File: config.mk
export PLATFORM = asap7
export DESIGN_NAME = dense_layer_engine
export DESIGN_NICKNAME = d
export VERILOG_FILES = /design/src/rtl/dense_layer_engine.sv
export SDC_FILE = /design/constraint.sdc
export NUM_CORES = 1
export LEC_CHECK = 0
export ABC_AREA = 1
export BUFFER_PORTS_ARGS = -buffer_cell BUFx2_ASAP7_75t_R
export CELL_PAD_IN_SITES_DETAIL_PLACEMENT = 1
export CELL_PAD_IN_SITES_GLOBAL_PLACEMENT = 2
export CORE_MARGIN = 1.5
export CORE_UTILIZATION = 42
export CORNER = TC
export DETAILED_ROUTE_END_ITERATION = 8
export GPL_TIMING_DRIVEN = 1
export HOLD_SLACK_MARGIN = 10.0
export PLACE_DENSITY_LB_ADDON = 0.1
export RECOVER_POWER = 50
export SKIP_LAST_GASP = 1
export SYNTH_ARGS = -nofsm -noshare
export SYNTH_HDL_FRONTEND = slang
export SYNTH_SLANG_ARGS = --single-unit
File: constraint.sdc
# times in ps, capacitances in fF
create_clock -name clk -period 2810 [get_ports clk]
set_input_delay 140.5 -clock clk [delete_from_list [all_inputs] [get_ports clk]]
set_output_delay 140.5 -clock clk [all_outputs]
set_load 1 [all_outputs]
File: src/rtl/dense_layer_engine.sv
// Sequencer and MAC for one fully connected int4 layer. It computes one neuron at a time,
// requantizes the result, and writes it into the next layer's activation RAM.
module dense_layer_engine #(
  parameter int unsigned N_IN  = 784,
  parameter int unsigned N_OUT = 10,
  parameter int unsigned ACT_W = 4,
  parameter int unsigned W_W   = 4,
  parameter int unsigned B_W   = 16,
  parameter int unsigned ACC_W = 24,
  parameter int unsigned SHIFT = 4,
  parameter int unsigned RELU  = 1
) (
  input  logic                          clk,
  input  logic                          rst,
  input  logic                          start,
  output logic                          busy,
  output logic                          done,
  output logic [$clog2(N_IN)-1:0]       act_addr,
  input  logic [ACT_W-1:0]              act_data,
  output logic [$clog2(N_IN*N_OUT)-1:0] w_addr,
  input  logic [W_W-1:0]                w_data,
  output logic [$clog2(N_OUT)-1:0]      b_addr,
  input  logic [B_W-1:0]                b_data,
  output logic                          out_wen,
  output logic [$clog2(N_OUT)-1:0]      out_addr,
  output logic [ACT_W-1:0]              out_data
);

  localparam int unsigned AW     = $clog2(N_IN);
  localparam int unsigned WAW    = $clog2(N_IN*N_OUT);
  localparam int unsigned BAW    = $clog2(N_OUT);
  localparam int unsigned PROD_W = W_W + ACT_W + 1;
  localparam int unsigned SUM_W  = ACC_W + 1;

  localparam logic signed [SUM_W-1:0] UMAX = SUM_W'((2 ** ACT_W) - 1);
  localparam logic signed [SUM_W-1:0] SMAX = SUM_W'((2 ** (ACT_W - 1)) - 1);
  localparam logic signed [SUM_W-1:0] SMIN = ~SMAX;

  typedef enum logic [2:0] {IDLE, RUN, DRAIN, WRITE, DONE} state_t;

  state_t                   state, state_d;
  logic                     busy_d, done_d, out_wen_d;
  logic [AW-1:0]            act_addr_d;
  logic [WAW-1:0]           w_addr_d, w_base, w_base_d;
  logic [BAW-1:0]           b_addr_d, out_addr_d;
  logic [ACT_W-1:0]         out_data_d, q_sat;
  logic                     mac_vld, mac_vld_d;
  logic signed [ACC_W-1:0]  acc, acc_d, acc_sum;
  logic signed [PROD_W-1:0] prod;
  logic signed [SUM_W-1:0]  sum, q;

  // The memory data belongs to the address issued in the previous RUN cycle.
  assign prod    = $signed({{(PROD_W-W_W){w_data[W_W-1]}}, w_data})
                 * $signed({{(PROD_W-ACT_W){1'b0}}, act_data});
  assign acc_sum = mac_vld ? acc + {{(ACC_W-PROD_W){prod[PROD_W-1]}}, prod} : acc;
  assign sum     = {acc_sum[ACC_W-1], acc_sum} + {{(SUM_W-B_W){b_data[B_W-1]}}, b_data};
  assign q       = sum >>> SHIFT;

  // Requantization clamp: unsigned after ReLU, or signed two's complement.
  always_comb begin
    q_sat = q[ACT_W-1:0];
    if (RELU != 0) begin
      if (q[SUM_W-1])    q_sat = '0;
      else if (q > UMAX) q_sat = '1;
    end else begin
      if (q > SMAX)      q_sat = SMAX[ACT_W-1:0];
      else if (q < SMIN) q_sat = SMIN[ACT_W-1:0];
    end
  end

  always_comb begin
    state_d    = state;
    act_addr_d = act_addr;
    w_addr_d   = w_addr;
    w_base_d   = w_base;
    b_addr_d   = b_addr;
    out_addr_d = out_addr;
    out_data_d = out_data;
    out_wen_d  = 1'b0;
    mac_vld_d  = 1'b0;
    acc_d      = acc_sum;
    case (state)
      IDLE: begin
        if (start) begin
          state_d    = RUN;
          act_addr_d = '0;
          w_addr_d   = '0;
          w_base_d   = '0;
          b_addr_d   = '0;
          acc_d      = '0;
        end
      end
      RUN: begin
        mac_vld_d = 1'b1;
        if (act_addr == AW'(N_IN - 1)) begin
          state_d = DRAIN;
        end else begin
          act_addr_d = act_addr + AW'(1);
          w_addr_d   = w_addr + WAW'(1);
        end
      end
      // The last product and the bias land here, so the result is registered entering WRITE.
      DRAIN: begin
        state_d    = WRITE;
        out_wen_d  = 1'b1;
        out_addr_d = b_addr;
        out_data_d = q_sat;
      end
      WRITE: begin
        acc_d      = '0;
        act_addr_d = '0;
        if (b_addr == BAW'(N_OUT - 1)) begin
          state_d = DONE;
        end else begin
          state_d  = RUN;
          b_addr_d = b_addr + BAW'(1);
          w_base_d = w_base + WAW'(N_IN);
          w_addr_d = w_base + WAW'(N_IN);
        end
      end
      DONE:    state_d = IDLE;
      default: state_d = IDLE;
    endcase
    busy_d = (state_d != IDLE);
    done_d = (state_d == DONE);
  end

  always_ff @(posedge clk) begin
    if (rst) begin
      state    <= IDLE;
      busy     <= 1'b0;
      done     <= 1'b0;
      out_wen  <= 1'b0;
      act_addr <= '0;
      w_addr   <= '0;
      w_base   <= '0;
      b_addr   <= '0;
      out_addr <= '0;
      out_data <= '0;
      mac_vld  <= 1'b0;
      acc      <= '0;
    end else begin
      state    <= state_d;
      busy     <= busy_d;
      done     <= done_d;
      out_wen  <= out_wen_d;
      act_addr <= act_addr_d;
      w_addr   <= w_addr_d;
      w_base   <= w_base_d;
      b_addr   <= b_addr_d;
      out_addr <= out_addr_d;
      out_data <= out_data_d;
      mac_vld  <= mac_vld_d;
      acc      <= acc_d;
    end
  end

endmodule

---- Word level (Yosys, flattened, before mapping) ----
Cells that the tools add are included.
operators by class
  order comparisons ....................... 1
  multipliers ............................. 1
  reductions and logical operators ........ 7
  equal/unequal tests ..................... 9
  add/subtract/negate cells ............... 6
  multiplexer cells ....................... 22
operators with widths
  cell                    count
  $mux 24                 2
  $pmux 24 s2             1
  $mux 13                 3
  $pmux 13 s3             1
  $pmux 10 s3             1
  $pmux 13 s2             1
  $add 24x16->25          1
  $add 24x24->24          1
  $gt 21x5->1 const B     1
  $mux 10                 2
  $mux 4                  4
  $add 13x1->13 const B   1
  $add 13x10->13 const B  1
  $pmux 3 s4              1
  $add 10x1->10 const B   1
  $eq 10x10->1 const B    1
  $mul 4x5->9             1
  $mux 3                  3
  $pmux 4 s2              1
  $eq 3x2->1 const B      2
  $ne 2x2->1 const B      3
  $reduce_and 3->1        2
  $reduce_bool 3->1       2
  $add 4x1->4 const B     1
  other kinds (7)         8
word-level totals
  input bits .............................. 27
  output and inout port bits .............. 38
  bits in registers ....................... 79
  word-level logic and storage cells ...... 58

---- Logic depth before layout (Yosys ltp) ----
Gate-level depths: netlist of run 1.
  depth in word-level cells ............... 7
  mapped depth ............................ 42
  mapped depth without buffers ............ 40

---- Worst setup path before layout of run 1 ----
OpenSTA, ideal clock, no wires.
  kind .................................... input -> register
  from .................................... in w_data[3]
  to ...................................... reg out_data[0]
  setup time .............................. 21.6 ps
  buffers on the path ..................... 1
  data arrival time ....................... 1129.5 ps
  slack ................................... 1658.9 ps
  cell stages on the path ................. 40
  data required time ...................... 2788.4 ps
  path through ............................ BUFx12f INVx11 NOR2x1 FAx1 INVx1 FAx1 FAx1 NAND2x1 FAx1 INVx1 FAx1 NOR2x1 AO21x1 FAx1 INVx1 FAx1 INVx1 FAx1 [... 4 more ...] OAI21x1 OAI21x1 AND3x1 OAI21x1 NAND2x1 AO221x1 FAx1 INVx1 AOI21x1 OAI21x1 NOR2x1 NAND2x1 NOR3x1 NAND3x1 NOR2x1 NAND3x2 OAI21x1 AOI21x1
between the ends
  word-level cells in the longest chain between the ends .. 7
RTL lines
  item                  line  RTL
  start, declared       21    input logic [W_W-1:0] w_data,
  $mul 4x5->9 *         54    * $signed({{(PROD_W-ACT_W){1'b0}}, act_data});
  $add 24x24->24 *      55    assign acc_sum = mac_vld ? acc + {{(ACC_W-PROD_W){prod[PROD_W-1]}}, prod} : acc;
  $mux 24 *             55
  $add 24x16->25 *      56    assign sum = {acc_sum[ACC_W-1], acc_sum} + {{(SUM_W-B_W){b_data[B_W-1]}}, b_data};
  $gt 21x5->1           64    else if (q > UMAX) q_sat = '1;
  $mux 4                64
  $mux 4 *              63    if (q[SUM_W-1]) q_sat = '0;
  end signal, assigned  152   out_data <= out_data_d;
  end, declared         26    output logic [ACT_W-1:0] out_data
Every way passes the cells marked *; elsewhere a longest branch is shown, timed or not.
A chain may end at the register's enable or synchronous reset.

---- Worst setup path after layout of run 1 ----
  from .................................... in w_data[3]
  to ...................................... reg out_data[1]
Same word-level chain as after synthesis.

==> results_dict.tcl, run 1 <==
set metrics [dict create \
    dr.pass1.iters 4 \
    cts_tree "built" \
    rows 59 \
    grt_first_pass_wirelength_mm 3.77 \
    slew_violations 0 \
    m4_layer_wire_length_in_the_routed_design_um 100 \
    post_synth_inst_count 995 \
    port-buffer-count 64 \
    tns_ps 0 \
    post-route-drc-count 0 \
    num-nets-final 1090 \
    layout_common_cells "INVx1, NOR2x1, NAND2x1" \
    ys_dominant_reg_cell "DFFHQNx1" \
    grt_overflow 0 \
    p_total_w 0.0000941 \
    layout-drive-gt1-share_pct 24.7 \
    grt_start_max_net_pins 31 \
    fillers 1847 \
    synth.largest_area_cell "DFFHQNx1" \
    antenna_violating_nets_post_route 0 \
    synth_area_per_cell_um2 0.110 \
    p_int_w 0.0000593 \
    aggregate_routed_wire_length_mm 2.31 \
    die_w_um 19.2 \
    maxCapViolations 0 \
    cp_data_required_time_ps 2859 \
    post_drt_via_cell_ratio 6.77 \
    async_reset_ff_share_pct 0 \
    max_stage_delay_ps 83 \
    rsz_0062_raised_after_global_routing "false" \
    timing.final.setup_violations 0 \
    timing_worst_slew_pin_value_ps 155 \
    top_level_ports 65 \
    routedLengthm2_mm 1.02 \
    hpwl_mm 1.92 \
    cts_root_buf "BUFx4" \
    sequentialPowerShare_pct 35.1 \
    placeableCoreArea_um2 257 \
    initial_core_util_pct 42.7 \
    p_switching_w 0.0000347 \
    worst_skew_pair.late_latency_ps 67 \
    num_vias 7936 \
    grt.m2_usage_pct 18.4 \
    critical_path_buf_inv_count 8 \
    groute.layer.m4.usage_pct 1.43 \
    route.detailed.wl_per_inst_um 1.97 \
    worstPathMaxFanout 30 \
    cts-buffers-inserted 9 \
    post_cts.resized_instances 0 \
    insertedDiodeCount 0 \
    report.final.hold_viol_count 0 \
    power_per_cell_area_nw_per_um2 795 \
    setup.worst_path.start_class "primary input" \
    wl_m3_mm 1.14 \
    placedInstanceArea_um2 116 \
    worstHoldPathType "flop to flop" \
    cp_top_family "compound AO/OA/AOI/OAI gates" \
    max_freq_ghz 0.823 \
    count_of_distinct_cell_types_in_the_synthesized_netlist 38 \
    synth_cell_area_um2 110 \
    portion_of_total_power_attributed_to_the_clock_network_pct 27.5 \
    synth_top_area_share_pct 19.6 \
    seq_area_frac_synth_pct 19.6 \
    floorplan.die.height_um 19.2 \
    cpMostUsedCell "OAI21x1" \
    first_global_vias 7720 \
    final.period_utilization_pct 43.2 \
    power.switching_fraction_pct 36.9 \
    synth.net_count 1035 \
    cts_setup_buffers 0 \
    clock_path_buffers 2 \
    synth.area.top_cells "DFFHQNx1, NOR2x1, OAI21x1" \
    cts.htree.levels 3 \
    combPwrFrac_pct 37.4 \
    ys.warnings.count 1 \
    power.ir.vdd_worst_v 0.000236 \
    clock_sinks 74 \
    grtUsageTotal_pct 7.73 \
    globalRoute.busiestLayer "M2" \
    post-route-util_pct 46.0 \
    ctsHoldBuffers 0 \
    final_cell_area_um2 118 \
    gp_congestion 0.568 \
    clkSlewWorstSetupHoldPaths_ps 25 \
    die_area_um2 368 \
    syn2layout_area_growth_pct 7.82 \
    criticalPathCategory "primary input to flop" \
    run_status "finished clean" \
    synth.ff_latch_count 74 \
    detailedRoute.firstIterationViolations 106 \
    layout.cells.most_common "INVx1" \
    critPathSlowestCell "NAND2x2" \
    setup.worst_path.end_class "flop" \
    finalCriticalPeriod_ps 1215 \
    slew_headroom_pct 51.5 \
    grtUsagem3_pct 15.9 \
    clock_skew_after_layout_ps 5.15 \
    p_leak_nw 102 \
    worstPathArrival_ps 1263 \
]
routing by layer:
metal	part of all wire, %	vias up
M6	0	0
M5	2.4	0
M7	0	-
M1	-	3272
M2	44	4417
M4	4.3	49
M3	49	198
state kept, by name (all words and copies together) (netlist names), 2 cells and up:
signal / flops
state: 2
b_addr: 4
out_addr: 4
out_data: 4
w_base: 9
acc: 24
w_addr: 13
act_addr: 10
cell usage after synthesis (21+ instances only):
master      n
AND2x2     52
AND3x1     24
AO21x1     58
AOI21x1    84
DFFHQNx1   74
INVx1     182
NAND2x1    87
NAND3x1    21
NOR2x1    125
OA21x2     38
OAI21x1    85
XOR2x2     48
cell families (layout without fill, tap and decap cells):
logic type	count (synthesis)	after routing	share of synthesized area, %
simple gates	349	349	30.8
compound gates	291	291	29.4
buf+inv	210	270	9.44
flops	74	74	19.6
xor+xnor	53	53	7.74
fa+ha+maj	18	18	3.01
power groups by stage:
| stage | clock network [W] | registers, W | logic [W] |
|---|---|---|---|
| floorplan | 0 | 0.0000343 | 0.0000315 |
| global placement | 0 | 0.0000344 | 0.0000354 |
| detailed placement | 0 | 0.0000344 | 0.0000354 |
| CTS | 0.0000263 | 0.0000331 | 0.0000356 |
| global route | 0.0000271 | 0.0000331 | 0.0000372 |
| finish | 0.0000259 | 0.0000331 | 0.0000352 |
worst paths after layout:
check                         startpoint                        to  slack (ps)  cells after the start
setup / recovery               w_data[3]  out_data[1]$_SDFFE_PP0P_        1595                     39
hold / removal    w_base[7]$_SDFFE_PP0P_    w_base[7]$_SDFFE_PP0P_          53                      1
setup reg to reg       acc[0]$_SDFF_PP0_  out_data[2]$_SDFFE_PP0P_        1913                     37
hold reg to reg   w_base[7]$_SDFFE_PP0P_    w_base[7]$_SDFFE_PP0P_          53                      1
layout make-up:
| type | count | area (um2) | area share [%] |
|---|---|---|---|
| clock buffers | 13 | 1.88 | 1.59 |
| clock inverters | 3 | 0.292 | 0.246 |
| inverters | 187 | 8.41 | 7.10 |
| multi-input cells | 711 | 77.9 | 65.8 |
| flip-flops and latches | 74 | 21.6 | 18.2 |
| well taps | 118 | 3.44 | 2.91 |
| repair buffers | 67 | 4.93 | 4.16 |
through the flow:
| stage | setup WS, ps | hold WS, ps | cells |
|---|---|---|---|
| final | 1595 | 52.8 | 1173 |
| after global routing | 1531 | 54.3 | 1173 |
| after global placement | 1545 | 52.7 | 1157 |
| after CTS | 1595 | 53.3 | 1173 |
| after detailed placement | 1528 | 53.2 | 1157 |
| after floorplan | 1659 | 51.4 | 995 |
(Power assumes the default switching activity.)
==> run 2, diff against run 1 <==
--- a/config.mk
+++ b/config.mk
@@ -10,7 +10,7 @@
 export CELL_PAD_IN_SITES_DETAIL_PLACEMENT = 1
 export CELL_PAD_IN_SITES_GLOBAL_PLACEMENT = 2
 export CORE_MARGIN = 1.5
-export CORE_UTILIZATION = 42
+export CORE_UTILIZATION = 39
 export CORNER = TC
 export DETAILED_ROUTE_END_ITERATION = 8
 export GPL_TIMING_DRIVEN = 1
==> constraint.sdc (replaced) <==
# times in ps, capacitances in fF
create_clock -name clk -period 1195 [get_ports clk]
set_input_delay 59.75 -clock clk [delete_from_list [all_inputs] [get_ports clk]]
set_output_delay 59.75 -clock clk [all_outputs]
set_load 1 [all_outputs]
==> run 2 against run 1 <==
  * Utilization down 2.9 points
  * Combinational power up 140%
  * Critical path depth up 1
  * Sequential power up 130%
  * Flip-flop and latch count unchanged
  * Non-clock buffer count up 2
  * Final cell count up 0.51%
==> results_dict.tcl, run 2 (same netlist as run 1, synthesis figures left out) <==
set metrics [dict create \
    power.ir.vdd_worst_v 0.000650 \
    post-route-drc-count 0 \
    first_global_vias 7738 \
    largest_registers "acc: 24 flops, w_addr: 13 flops, act_addr: 10 flops" \
    globalRoute.busiestLayer "M2" \
    grt_overflow 0 \
    cts_root_buf "BUFx4" \
    cp_data_required_time_ps 1245 \
    clock_path_buffers 2 \
    sequentialPowerShare_pct 35.5 \
    report.final.hold_viol_count 0 \
    finalCriticalPeriod_ps 1090 \
    hpwl_mm 1.99 \
    detailedRoute.firstIterationViolations 106 \
    p_switching_w 0.0000856 \
    setup.worst_path.end_class "flop" \
    placeableCoreArea_um2 276 \
    clkSlewWorstSetupHoldPaths_ps 28 \
    groute.layer.m4.usage_pct 1.67 \
    portion_of_total_power_attributed_to_the_clock_network_pct 26.6 \
    num_vias 7920 \
    max_freq_ghz 0.917 \
    die_w_um 19.8 \
    worst_skew_pair.late_latency_ps 67 \
    initial_core_util_pct 39.8 \
    cts_setup_buffers 0 \
    post_drt_via_cell_ratio 6.72 \
    p_leak_nw 102 \
    largest_register_ffs 24 \
    die_area_um2 391 \
    critPathSlowestCell "FAx1" \
    maxCapViolations 0 \
    power.switching_fraction_pct 39.1 \
    final.period_utilization_pct 91.2 \
    worstPathArrival_ps 1140 \
    registers.top_by_ff_count "acc" \
    fillers 1899 \
    rows 61 \
    worstHoldPathType "primary input to flop" \
    cts_tree "built" \
    aggregate_routed_wire_length_mm 2.42 \
    top_level_ports 65 \
    gp_congestion 0.555 \
    grt_first_pass_wirelength_mm 3.88 \
    ctsHoldBuffers 0 \
    grtUsageTotal_pct 7.68 \
    worstPathMaxFanout 9 \
    grt.m2_usage_pct 17.7 \
    route.detailed.wl_per_inst_um 2.05 \
    cts.htree.levels 3 \
    holdWs_ps 42.1 \
    syn2layout_area_growth_pct 8.31 \
    max_stage_delay_ps 74 \
    combPwrFrac_pct 37.9 \
    slew_headroom_pct 28.8 \
    slew_violations 0 \
    p_int_w 0.000133 \
    cpMostUsedCell "FAx1" \
    layout.cells.most_common "INVx1" \
    dr.pass1.iters 3 \
    timing_worst_slew_pin_value_ps 228 \
    layout-drive-gt1-share_pct 24.9 \
    tns_ps 0 \
    grt_start_max_net_pins 27 \
    place_ws_ps 24.7 \
    grtUsagem3_pct 16.2 \
    setup.worst_path.start_class "primary input" \
    power_per_cell_area_nw_per_um2 1840 \
    p_total_w 0.000219 \
    run_status "finished clean" \
    num-nets-final 1092 \
    rsz_0062_raised_after_global_routing "false" \
    criticalPathCategory "primary input to flop" \
    r2r_setup_slack_ps 289 \
    clock_skew_after_layout_ps 5.91 \
    multi_input_area_um2 77.9 \
    final_critical_path_setup_slack_ps 105 \
    cts-buffers-inserted 9 \
    insertedDiodeCount 0 \
    clock_sinks 74 \
    antenna_violating_nets_post_route 0 \
    final-seq-area_um2 21.6 \
    post_cts.resized_instances 0 \
    floorplan.die.height_um 19.8 \
    port-buffer-count 64 \
    timing.final.setup_violations 0 \
    layout_common_cells "INVx1, NOR2x1, NAND2x1" \
]
[run 2: cell count changes in the layout (fill, tap and decap cells not counted), sizes merged]
| cell | previous run | this run |
|---|---|---|
| CKINVDC | 0 | 2 |
| BUF | 80 | 79 |
| INV | 190 | 191 |
[run 2: power groups by stage]
stage,registers [W],logic (W),clock network (W)
after floorplan,0.0000806,0.0000739,0
after CTS,0.0000777,0.0000838,0.0000597
final,0.0000777,0.0000828,0.0000582
after global placement,0.0000809,0.0000835,0
after detailed placement,0.0000809,0.0000837,0
after global routing,0.0000778,0.0000876,0.0000618
[run 2: per-layer routing]
layer	share of wire, %	wire [um]	up-vias
M7	0	0	-
M6	0	0	0
M5	2.2	54	0
M4	3.7	90	56
M3	50	1220	156
M2	44	1050	4433
M1	-	-	3275
[run 2: final cells by class]
type	instances	share of cell area [%]
well taps	122	2.99
inverters	187	7.07
multi-input cells	711	65.5
clock buffers	10	1.14
repair buffers	69	4.29
clock inverters	6	0.895
flip-flops and latches	74	18.1
[run 2: worst max-delay path, delay by kind of cell]
kind	cells	cell delay, ps
AO/OA/AOI/OAI	11	213
adder cells (fa/ha/maj)	9	445
buffers and inverters	8	168
AND/OR/NAND/NOR	12	244
[run 2: metrics by stage]
stage | std cells | util [%] | instance area [um2]
after floorplan | 995 | - | 110
after global placement | 1163 | 42.3 | 117
after detailed placement | 1163 | 42.3 | 117
after CTS | 1179 | 43.1 | 119
after global routing | 1179 | 43.1 | 119
final | 1179 | 43.1 | 119
[run 2: worst paths after layout]
kind                          startpoint                  endpoint  cells after the start
setup / recovery               w_data[3]  out_data[3]$_SDFFE_PP0P_                     40
hold / removal                       rst  out_data[1]$_SDFFE_PP0P_                      2
hold reg to reg   w_base[6]$_SDFFE_PP0P_    w_base[6]$_SDFFE_PP0P_                      1
setup reg to reg       acc[0]$_SDFF_PP0_  out_data[3]$_SDFFE_PP0P_                     37
==> run 3, diff against run 2 <==
==> constraint.sdc (replaced) <==
# times in ps, capacitances in fF
create_clock -name clk -period 1195 [get_ports clk]
set_input_delay 179.25 -clock clk [delete_from_list [all_inputs] [get_ports clk]]
set_output_delay 179.25 -clock clk [all_outputs]
set_load 1 [all_outputs]
==> run 3 against run 2 <==
  * Total power rose by 3.1%
  * Flip-flop and latch count unchanged
  * Sequential share of layout area is 0.60 points lower
  * Non-clock buffer count rose by 40
  * Routed wire length is 2.9% higher
  * Register-to-register slack better by 6 ps
  * Final cell count increased by 3.4%
  * Clock-buffer cell count stayed put
  * Clock skew down 0.23 ps
  * Worst setup slack worse by 74 ps
  * First-iteration DRC count decreased by 47%
==> results_dict.tcl, run 3 (same netlist as run 1, synthesis figures left out) <==
set metrics [dict create \
    detailedRoute.firstIterationViolations 56 \
    finalCriticalPeriod_ps 1164 \
    cp_data_required_time_ps 1245 \
    syn2layout_area_growth_pct 12.0 \
    post_layout_nonfiller_instances 1219 \
    gp_congestion 0.559 \
    first_global_vias 8009 \
    post-route-drc-count 0 \
    setup.worst_path.start_class "primary input" \
    clock_path_buffers 2 \
    timing.critical_path.from "w_data[1]" \
    power.ir.vdd_worst_v 0.000732 \
    clock_skew_after_layout_ps 5.68 \
    rsz_0062_raised_after_global_routing "true" \
    die_w_um 19.8 \
    top_level_ports 65 \
    dr.pass1.iters 2 \
    die_area_um2 391 \
    hpwl_mm 2.05 \
    worst_skew_pair.late_latency_ps 67 \
    max_freq_ghz 0.859 \
    num_vias 8080 \
    fillers 2009 \
    aggregate_routed_wire_length_mm 2.49 \
    grt_first_pass_wirelength_mm 3.98 \
    num-nets-final 1132 \
    ctsHoldBuffers 0 \
    routedLengthm2_mm 1.07 \
    antenna_violating_nets_post_route 0 \
    placeableCoreArea_um2 276 \
    timing.final.setup_violations 0 \
    report.final.hold_viol_count 0 \
    grt_overflow 0 \
    cts_tree "built" \
    criticalPathCategory "primary input to flop" \
    rows 61 \
    p_leak_nw 109 \
    largest_register_ffs 24 \
    cts_root_buf "BUFx4" \
    run_status "finished clean" \
    insertedDiodeCount 0 \
    cpMostUsedCell "FAx1" \
    grtUsageTotal_pct 7.90 \
    timing_worst_slew_pin_value_ps 227 \
    largest_registers "acc: 24 flops, w_addr: 13 flops, act_addr: 10 flops" \
    place_ws_ps -54.9 \
    clkSlewWorstSetupHoldPaths_ps 30 \
    placedInstanceArea_um2 120 \
    route.detailed.wl_per_inst_um 2.04 \
    slew_violations 0 \
    max_stage_delay_ps 71 \
    cts.htree.levels 3 \
    port-buffer-count 64 \
    worstPathArrival_ps 1214 \
    post_drt_via_cell_ratio 6.63 \
    clock_sinks 74 \
    power_per_cell_area_nw_per_um2 1830 \
    critPathSlowestCell "FAx1" \
    layout_common_cells "INVx1, NOR2x1, NAND2x1" \
    floorplan.die.height_um 19.8 \
    slew_headroom_pct 28.9 \
    numPlacedInstances 1199 \
    final_critical_path_setup_slack_ps 31.3 \
    worstHoldPathType "flop to flop" \
    final.period_utilization_pct 97.4 \
    m4_layer_wire_length_in_the_routed_design_um 102 \
    final_cell_area_um2 123 \
    setup.worst_path.end_class "flop" \
    layout.cells.most_common "INVx1" \
    maxCapViolations 0 \
    cts-buffers-inserted 9 \
    highest-signal-layer "M5" \
    wl_m3_mm 1.26 \
    worstPathMaxFanout 4 \
    initial_core_util_pct 39.8 \
    min_from "w_base[6]$_SDFFE_PP0P_" \
    registers.top_by_ff_count "acc" \
    layout-drive-gt1-share_pct 27.9 \
    grt_start_max_net_pins 27 \
    beginning_of_the_worst_register_to_register_path "acc[0]$_SDFF_PP0_" \
]
run 3: cell count changes in the layout (fill, tap and decap cells not counted), moves of 2 or more:
cell    delta
BUFx2      -5
AND2x2     -2
BUFx3     +42
AND2x4     +2
run 3: area by class of cell:
| class | count | area (um2) | area share (%) |
|---|---|---|---|
| clock inverters | 6 | 1.08 | 0.877 |
| inverters | 187 | 8.41 | 6.84 |
| multi-input cells | 711 | 78.1 | 63.5 |
| well taps | 122 | 3.56 | 2.89 |
| flip-flops and latches | 74 | 21.6 | 17.5 |
| repair buffers | 109 | 8.94 | 7.26 |
| clock buffers | 10 | 1.36 | 1.10 |
run 3: path summary, 6_finish.rpt:
check | end | slack, ps | cells after the start
worst max-delay path | out_data[0]$_SDFFE_PP0P_ | 31 | 41
worst min-delay path | w_base[6]$_SDFFE_PP0P_ | 52 | 1
worst max register to register | out_data[0]$_SDFFE_PP0P_ | 295 | 37
worst min register to register | w_base[6]$_SDFFE_PP0P_ | 52 | 1
run 3: stage by stage:
step / hold slack [ps] / setup TNS, ps / total power [W] / util [%]
finish: 52.3 / 0 / 0.000225 / 44.6
global route: 54.8 / -93.3 / 0.000234 / 44.6
CTS: 52.9 / 0 / 0.000227 / 44.3
detailed placement: 53.3 / -219 / 0.000169 / 43.4
global placement: 53.0 / -134 / 0.000169 / 43.4
floorplan: 51.4 / 0 / 0.000155 / -
run 3: per-layer routing:
layer | vias up | global-route usage, %
M7 | - | 0
M6 | 0 | 0
M5 | 0 | 1.81
M4 | 59 | 1.58
M3 | 175 | 16.9
M2 | 4491 | 17.9
M1 | 3355 | -
run 3: power by group:
group	leakage [nW]	internal, W	switching [W]
clock network	2.62	0.0000254	0.0000337
registers	16.3	0.0000757	0.00000195
logic	90.0	0.0000365	0.0000520
run 3: worst max-delay path: cells and delay by family:
| family | cells | cell delay (ps) |
|---|---|---|
| fa+ha+maj | 9 | 405 |
| simple gates | 11 | 212 |
| compound gates | 11 | 202 |
| buf+inv | 9 | 178 |
| xor+xnor | 1 | 30 |
run 3: repair_timing:
item,in CTS,in global routing
gates resized for setup,0,14
setup endpoints to repair,0,4
setup buffers,0,4
